**src/rtl/ram_frame_capture_if.sv**
```systemverilog
// Pixel stream, RAM write port and scanner handshake of the frame capture block.
interface ram_frame_capture_if #(
  parameter int DATA_W = 8
);
  logic              i_sof;
  logic              i_pix_valid;
  logic [DATA_W-1:0] i_pix_data;
  logic              i_scan_busy;
  logic              o_ram_we;
  logic [9:0]        o_ram_addr;
  logic [DATA_W-1:0] o_ram_din;
  logic              o_start_scan;

  // Pixel source / scanner side
  modport master (
    output i_sof, i_pix_valid, i_pix_data, i_scan_busy,
    input  o_ram_we, o_ram_addr, o_ram_din, o_start_scan
  );

  // Capture block side
  modport slave (
    input  i_sof, i_pix_valid, i_pix_data, i_scan_busy,
    output o_ram_we, o_ram_addr, o_ram_din, o_start_scan
  );
endinterface

```
**src/rtl/ram_frame_capture.sv**
```systemverilog
// Captures one sensor frame into the debug RAM, kicks the scanner, and holds
// off further capture until the scan has finished.
module ram_frame_capture #(
  parameter int DATA_W   = 8,
  parameter int NPIX     = 576,
  parameter int SCAN_TMO = 15
) (
  input  logic                clk,
  input  logic                rst,
  input  logic                i_arm,
  input  logic                i_continuous,
  input  logic                i_clear_err,
  ram_frame_capture_if.slave  bus,
  output logic                o_busy,
  output logic [15:0]         o_frame_cnt,
  output logic                o_err_overrun,
  output logic                o_err_short,
  output logic                o_err_scan
);

  localparam logic [2:0] S_IDLE      = 3'd0;
  localparam logic [2:0] S_WAIT_SOF  = 3'd1;
  localparam logic [2:0] S_CAPTURE   = 3'd2;
  localparam logic [2:0] S_DONE      = 3'd3;
  localparam logic [2:0] S_WAIT_SCAN = 3'd4;

  localparam logic [9:0]    NPIX_L   = 10'(NPIX);
  localparam int            TMO_W    = (SCAN_TMO > 1) ? $clog2(SCAN_TMO) : 1;
  localparam logic [TMO_W-1:0] TMO_LAST = TMO_W'(SCAN_TMO - 1);

  logic [2:0]        state_q, state_d;
  logic [9:0]        cnt_q, cnt_d;
  logic [TMO_W-1:0]  tmo_q, tmo_d;
  logic              phase_q, phase_d;   // 0: waiting for scanner busy, 1: waiting for it to drop
  logic              we_q, we_d;
  logic [9:0]        addr_q, addr_d;
  logic [DATA_W-1:0] din_q, din_d;
  logic              start_q, start_d;
  logic              busy_q, busy_d;
  logic [15:0]       frame_q, frame_d;
  logic              ovr_q, ovr_d;
  logic              short_q, short_d;
  logic              scan_q, scan_d;

  // Next-state, write-port and status decode
  always_comb begin
    state_d = state_q;
    cnt_d   = cnt_q;
    tmo_d   = tmo_q;
    phase_d = phase_q;
    we_d    = 1'b0;
    addr_d  = addr_q;
    din_d   = din_q;
    start_d = 1'b0;
    frame_d = frame_q;
    ovr_d   = i_clear_err ? 1'b0 : ovr_q;
    short_d = i_clear_err ? 1'b0 : short_q;
    scan_d  = i_clear_err ? 1'b0 : scan_q;

    case (state_q)
      S_IDLE: begin
        if (i_arm) begin
          state_d = S_WAIT_SOF;
          cnt_d   = '0;
        end
      end
      S_WAIT_SOF: begin
        if (bus.i_pix_valid && bus.i_sof) begin
          we_d    = 1'b1;
          addr_d  = '0;
          din_d   = bus.i_pix_data;
          cnt_d   = 10'd1;
          state_d = (NPIX_L == 10'd1) ? S_DONE : S_CAPTURE;
        end
      end
      S_CAPTURE: begin
        if (bus.i_pix_valid) begin
          we_d  = 1'b1;
          din_d = bus.i_pix_data;
          if (bus.i_sof) begin
            // A fresh SOF abandons the partial frame and restarts at address 0.
            short_d = 1'b1;
            addr_d  = '0;
            cnt_d   = 10'd1;
          end else begin
            addr_d = cnt_q;
            cnt_d  = cnt_q + 10'd1;
            if (cnt_q + 10'd1 == NPIX_L) state_d = S_DONE;
          end
        end
      end
      S_DONE: begin
        if (bus.i_pix_valid) ovr_d = 1'b1;
        start_d = 1'b1;
        frame_d = frame_q + 16'd1;
        tmo_d   = '0;
        phase_d = 1'b0;
        state_d = S_WAIT_SCAN;
      end
      S_WAIT_SCAN: begin
        if (bus.i_pix_valid) ovr_d = 1'b1;
        if (!phase_q) begin
          if (bus.i_scan_busy) begin
            phase_d = 1'b1;
          end else if (tmo_q == TMO_LAST) begin
            scan_d  = 1'b1;
            state_d = i_continuous ? S_WAIT_SOF : S_IDLE;
            cnt_d   = '0;
          end else begin
            tmo_d = tmo_q + TMO_W'(1);
          end
        end else if (!bus.i_scan_busy) begin
          state_d = i_continuous ? S_WAIT_SOF : S_IDLE;
          cnt_d   = '0;
        end
      end
      default: state_d = S_IDLE;
    endcase

    busy_d = (state_d != S_IDLE);
  end

  // State and registered outputs, asynchronously cleared
  always_ff @(posedge clk or negedge rst) begin
    if (!rst) begin
      state_q <= S_IDLE;
      cnt_q   <= '0;
      tmo_q   <= '0;
      phase_q <= 1'b0;
      we_q    <= 1'b0;
      addr_q  <= '0;
      din_q   <= '0;
      start_q <= 1'b0;
      busy_q  <= 1'b0;
      frame_q <= '0;
      ovr_q   <= 1'b0;
      short_q <= 1'b0;
      scan_q  <= 1'b0;
    end else begin
      state_q <= state_d;
      cnt_q   <= cnt_d;
      tmo_q   <= tmo_d;
      phase_q <= phase_d;
      we_q    <= we_d;
      addr_q  <= addr_d;
      din_q   <= din_d;
      start_q <= start_d;
      busy_q  <= busy_d;
      frame_q <= frame_d;
      ovr_q   <= ovr_d;
      short_q <= short_d;
      scan_q  <= scan_d;
    end
  end

  assign bus.o_ram_we     = we_q;
  assign bus.o_ram_addr   = addr_q;
  assign bus.o_ram_din    = din_q;
  assign bus.o_start_scan = start_q;
  assign o_busy           = busy_q;
  assign o_frame_cnt      = frame_q;
  assign o_err_overrun    = ovr_q;
  assign o_err_short      = short_q;
  assign o_err_scan       = scan_q;

endmodule

```
**src/flat_wrapper.sv**
```systemverilog
// flat-port wrapper written by rule: the top's interface ports become plain ports
module ram_frame_capture_flat 
#(
  parameter int DATA_W   = 8,
  parameter int NPIX     = 576,
  parameter int SCAN_TMO = 15
)
  (clk, rst, i_arm, i_continuous, i_clear_err, o_busy, o_frame_cnt, o_err_overrun, o_err_short, o_err_scan, bus_i_sof, bus_i_pix_valid, bus_i_pix_data, bus_i_scan_busy, bus_o_ram_we, bus_o_ram_addr, bus_o_ram_din, bus_o_start_scan);
  ram_frame_capture_if #(.DATA_W(DATA_W)) bus_i ();
  input  logic clk;
  input  logic rst;
  input  logic i_arm;
  input  logic i_continuous;
  input  logic i_clear_err;
  output logic o_busy;
  output logic [15:0] o_frame_cnt;
  output logic o_err_overrun;
  output logic o_err_short;
  output logic o_err_scan;
  input wire logic [$bits(bus_i.i_sof)-1:0] bus_i_sof;
  input wire logic [$bits(bus_i.i_pix_valid)-1:0] bus_i_pix_valid;
  input wire logic [$bits(bus_i.i_pix_data)-1:0] bus_i_pix_data;
  input wire logic [$bits(bus_i.i_scan_busy)-1:0] bus_i_scan_busy;
  output wire logic [$bits(bus_i.o_ram_we)-1:0] bus_o_ram_we;
  output wire logic [$bits(bus_i.o_ram_addr)-1:0] bus_o_ram_addr;
  output wire logic [$bits(bus_i.o_ram_din)-1:0] bus_o_ram_din;
  output wire logic [$bits(bus_i.o_start_scan)-1:0] bus_o_start_scan;
  assign bus_i.i_sof = bus_i_sof;
  assign bus_i.i_pix_valid = bus_i_pix_valid;
  assign bus_i.i_pix_data = bus_i_pix_data;
  assign bus_i.i_scan_busy = bus_i_scan_busy;
  assign bus_o_ram_we = bus_i.o_ram_we;
  assign bus_o_ram_addr = bus_i.o_ram_addr;
  assign bus_o_ram_din = bus_i.o_ram_din;
  assign bus_o_start_scan = bus_i.o_start_scan;
  ram_frame_capture #(.DATA_W(DATA_W), .NPIX(NPIX), .SCAN_TMO(SCAN_TMO)) u_core (.clk(clk), .rst(rst), .i_arm(i_arm), .i_continuous(i_continuous), .i_clear_err(i_clear_err), .bus(bus_i), .o_busy(o_busy), .o_frame_cnt(o_frame_cnt), .o_err_overrun(o_err_overrun), .o_err_short(o_err_short), .o_err_scan(o_err_scan));
endmodule
```
**config.mk**
```make
export PLATFORM = asap7
export DESIGN_NAME = ram_frame_capture_flat
export DESIGN_NICKNAME = d
export VERILOG_FILES = /design/src/rtl/ram_frame_capture_if.sv /design/src/rtl/ram_frame_capture.sv /design/src/flat_wrapper.sv
export SDC_FILE = /design/constraint.sdc
export NUM_CORES = 1
export LEC_CHECK = 0
export BUFFER_PORTS_ARGS = -buffer_cell BUFx4_ASAP7_75t_R
export CAP_MARGIN = 20
export CORE_MARGIN = 1
export CORE_UTILIZATION = 30
export CORNER = BC
export DETAILED_ROUTE_END_ITERATION = 8
export GPL_ROUTABILITY_DRIVEN = 0
export SYNTH_ARGS = -nofsm -noshare
export SYNTH_HDL_FRONTEND = slang
export SYNTH_SLANG_ARGS = --single-unit
```
**constraint.sdc**
```tcl
# times in ps, capacitances in fF
create_clock -name clk -period 252 [get_ports clk]
set_clock_uncertainty 15 [all_clocks]
set_input_delay 50.4 -clock clk [delete_from_list [all_inputs] [get_ports clk]]
set_output_delay 50.4 -clock clk [all_outputs]
set_load 5 [all_outputs]
```
==> summary.md <==
The run finished with clean final reports. The number of global-route vias before repair is 2843, and the length of the first detailed-routing pass in iterations is 4. Summing all non-filler instances in the final layout gives an area of 55.4 µm². The largest fanout of any net on the critical path works out to 16. In this run the worst hold path is classified as input port to flip-flop. The number of clock sinks is 58.

The number of warning messages in the yosys log was 1; the number of H-tree branching levels was 3. The number of synthesized register bits came out at 58. Setup violations remaining at the end of the flow were counted as 0. Fraction of layout cells with a size suffix above 1: 0.326. The floorplan has 43 rows. The number of distinct standard cells referenced by the synthesized netlist is 33. Clock root buffer: BUFx4_ASAP7_75t_R.

Clock-pin slew on the worst setup and hold paths: 15 ps. Slowest stage cell on the critical path: DFFASRHQNx1_ASAP7_75t_R. The run gives 39 as the initial DRC count.

Timing would allow up to 4310 MHz. The depth of the worst hold-timing path is 2. The global-route usage over all layers is 0.0543, and the final max-slew violation count is 0.

After synthesis, the cell types taking the most area are DFFASRHQNx1_ASAP7_75t_R (52%), INVx1_ASAP7_75t_R (6.5%), AO21x1_ASAP7_75t_R (5.4%). The tools report the number of failing hold endpoints at the final stage as 0. The detailed placer's ending HPWL is 610 µm, and the area growth from synthesis to layout is 30.3%. Detailed routing placed a total of 386 µm of wire on M3. The length in cells of the worst reg-to-reg path works out to 5.

Setup repair after global routing left no endpoint under its margin. The tools report the detailed-route wire length as 820 µm. The clock latency on the worst-skew pair was 45 ps; the leakage power of the design was 26.7 nW.

Counting along the longest clock path gives a buffer depth of 2. The run gives 1 as the count of hold buffers inserted by post-cts repair. Together, buffers and inverters on the worst path number 2. The worst setup path is captured at a flip-flop.

The floorplan step defined a core boundary enclosing 137 µm². The number of buffers inserted by port buffering came out at 55. For the final design utilization, the log shows 0.403. TritonCTS built the clock tree.

The die extent in y is 13.9 µm. The smallest clock period supported by the final layout is computed as 232 ps. The run gives 0.517 as the sequential fraction of the synthesis area. The post-CTS setup-driven buffer insertion count is 0, and the die outline area is 193 µm².

The mean post-synth cell area was 0.146 µm². Once placement finished, the instance area stood at 53.3 µm². Detailed-routing wirelength on M2: 338 µm. The count of antenna-violating nets left after detailed routing was 0. The critical path is of the flip-flop to flip-flop type. Walking the worst path, the cells encountered are INVx1 > AND4x1 > BUFx3 > AO21x1 > OA21x2. The antenna diode count was 0.

The tools report the startpoint kind of the worst setup timing path as a flip-flop. The net count of the finished layout is 433. The area share of the largest cell type after synthesis was 0.517. The largest total area in the synthesized netlist belongs to DFFASRHQNx1_ASAP7_75t_R. The synthesized netlist occupies a cell area of 42.5 µm². At the worst endpoint, the arrival time is 248 ps.

For this run, the number of standard cells in the final layout without fillers is 506. The via-per-instance ratio is 5.98, and the worst voltage drop across the vdd grid is 0.00701 V. The total negative setup slack is 0 ps, and the number of gates resized after cts is 0. For the max-slew headroom at the worst pin, the log shows 0.663.

The number of cells on the critical path came out at 5. The logs give 3024 for the number of vias after detailed routing and 59 for the maximum number of pins on one net before global-route repair. Dividing the detail-routed wire length by the instance count gives 1.62 µm. The instance count after placement with tap cells included is 491. The number of buffers inserted during clock tree synthesis was 9; the routed length on M4 was 65 µm. Max-cap violations in this run came to 0. The number of remaining DRC errors was 0; the number of top-level design ports was 56. The first-pass GRT wire length came out at 1.35 mm. In this design, the largest share of critical-path delay is due to flip-flops.

The part of the cycle the worst path needs was 0.921; the horizontal die dimension was 13.9 µm. The global-route congestion overflow total is 0, and the power density over the cells is 27600 nW/µm². In this design, the stage delay of the slowest critical-path cell is 59 ps.

Counting every instance in the synthesized netlist gives 292. Slew at the pin closest to its max-slew limit: 108 ps. At the worst endpoint, the required time is 268 ps. The starting density of the core is 0.310.
-- through the flow --
| step | setup slack [ps] | hold WS [ps] | total power [mW] |
|---|---|---|---|
| final | 20.0 | 6.92 | 1.53 |
| after detailed placement | 25.6 | 23.4 | 1.20 |
| after CTS | 23.2 | 5.91 | 1.54 |
| after floorplan | 27.9 | 18.5 | 0.997 |
| after global placement | 28.1 | 23.0 | 1.20 |
| after global routing | 13.3 | 3.14 | 1.58 |
-- final cells by class --
cell class,count,area [µm²]
Tap cell,86,2.51
Clock buffer,14,2.03
Fill cell,681,81.9
Multi-Input combinational cell,160,16.9
Sequential cell,58,22.0
Tie cell,58,2.54
Timing Repair Buffer,66,6.56
Inverter,64,2.83
-- placed cells by master (no fill, tap or decap), types with 2 or more instances in the layout --
cell,count
OAI21x1_ASAP7_75t_R,5
AO21x1_ASAP7_75t_R,26
AND3x1_ASAP7_75t_R,6
AND2x2_ASAP7_75t_R,17
OA21x2_ASAP7_75t_R,18
DFFASRHQNx1_ASAP7_75t_R,58
AO32x1_ASAP7_75t_R,7
AO221x1_ASAP7_75t_R,5
OR5x1_ASAP7_75t_R,4
TIEHIx1_ASAP7_75t_R,58
XNOR2x1_ASAP7_75t_R,3
BUFx3_ASAP7_75t_R,10
INVx1_ASAP7_75t_R,63
OR3x1_ASAP7_75t_R,16
BUFx12_ASAP7_75t_R,4
AND5x1_ASAP7_75t_R,2
XNOR2x2_ASAP7_75t_R,10
OR4x1_ASAP7_75t_R,6
NOR2x1_ASAP7_75t_R,8
AND4x1_ASAP7_75t_R,5
BUFx4_ASAP7_75t_R,64
NAND2x1_ASAP7_75t_R,6
OR2x2_ASAP7_75t_R,6
-- Yosys cell counts (all sizes together) --
| library cell | instances |
|---|---|
| INV | 64 |
| DFFASRHQN | 58 |
| AO21 | 26 |
| OA21 | 18 |
| AND2 | 17 |
| OR3 | 17 |
| XNOR2 | 13 |
| BUF | 9 |
| NOR2 | 8 |
| AO32 | 7 |
| AND3 | 6 |
| NAND2 | 6 |
| OR2 | 6 |
| OR4 | 6 |
| AND4 | 5 |
| AO221 | 5 |
| OAI21 | 5 |
| OR5 | 4 |
| AND5 | 2 |
| AO22 | 1 |
| AO31 | 1 |
| AOI211 | 1 |
| AOI21 | 1 |
| NOR3 | 1 |
| OA211 | 1 |
| OA31 | 1 |
| OAI22 | 1 |
| TIEHI | 1 |
| XOR2 | 1 |
-- worst paths after layout --
kind,end,startpoint,slack (ps)
worst max-delay path,u_core.bus.o_ram_addr[2],u_core.state_q[1],20
max in group asynchronous,u_core.o_err_short,rst,188
worst min register to register,u_core.o_err_scan,u_core.o_err_scan,24
worst min-delay path,u_core.bus.o_ram_din[6],bus_i_pix_data[6],7
worst max register to register,u_core.bus.o_ram_addr[2],u_core.state_q[1],20
min in group asynchronous,u_core.bus.o_ram_din[3],rst,8
-- power breakdown --
part	switching, mW	internal (mW)	leakage (nW)	total (mW)
registers	0.0567	0.403	6.19	0.460
logic	0.379	0.357	18.7	0.736
clock network	0.122	0.209	1.75	0.331
-- layer usage --
metal,global-route usage,up-vias,share of wire
M1,-,1154,-
M2,0.124,1685,0.41
M3,0.100,145,0.47
M4,0.0205,40,0.079
M5,0.0233,0,0.035
M6,0,0,0
M7,0,-,0
-- cell families (layout without fill, tap and decap cells) --
kind of cell	after synthesis	after routing	synth area share
AOI/OAI and AO/OA	68	68	0.174
xor gates and xnor gates	14	14	0.0539
buffers and inverters	73	144	0.0837
DFF	58	58	0.517
other	1	58	0.00103
and+or+nand+nor	78	78	0.170
-- state kept, by name, summed over array words and instances (netlist names) --
name,flops
u_core.bus.o_ram_din,8
u_core.bus.o_start_scan,1
u_core.o_busy,1
u_core.cnt_q,10
u_core.o_err_scan,1
u_core.bus.o_ram_we,1
u_core.o_err_overrun,1
u_core.bus.o_ram_addr,10
u_core.tmo_q,4
u_core.state_q,3
u_core.phase_q,1
u_core.o_frame_cnt,16
u_core.o_err_short,1
Note: power is estimated with default switching activity, not from simulation.
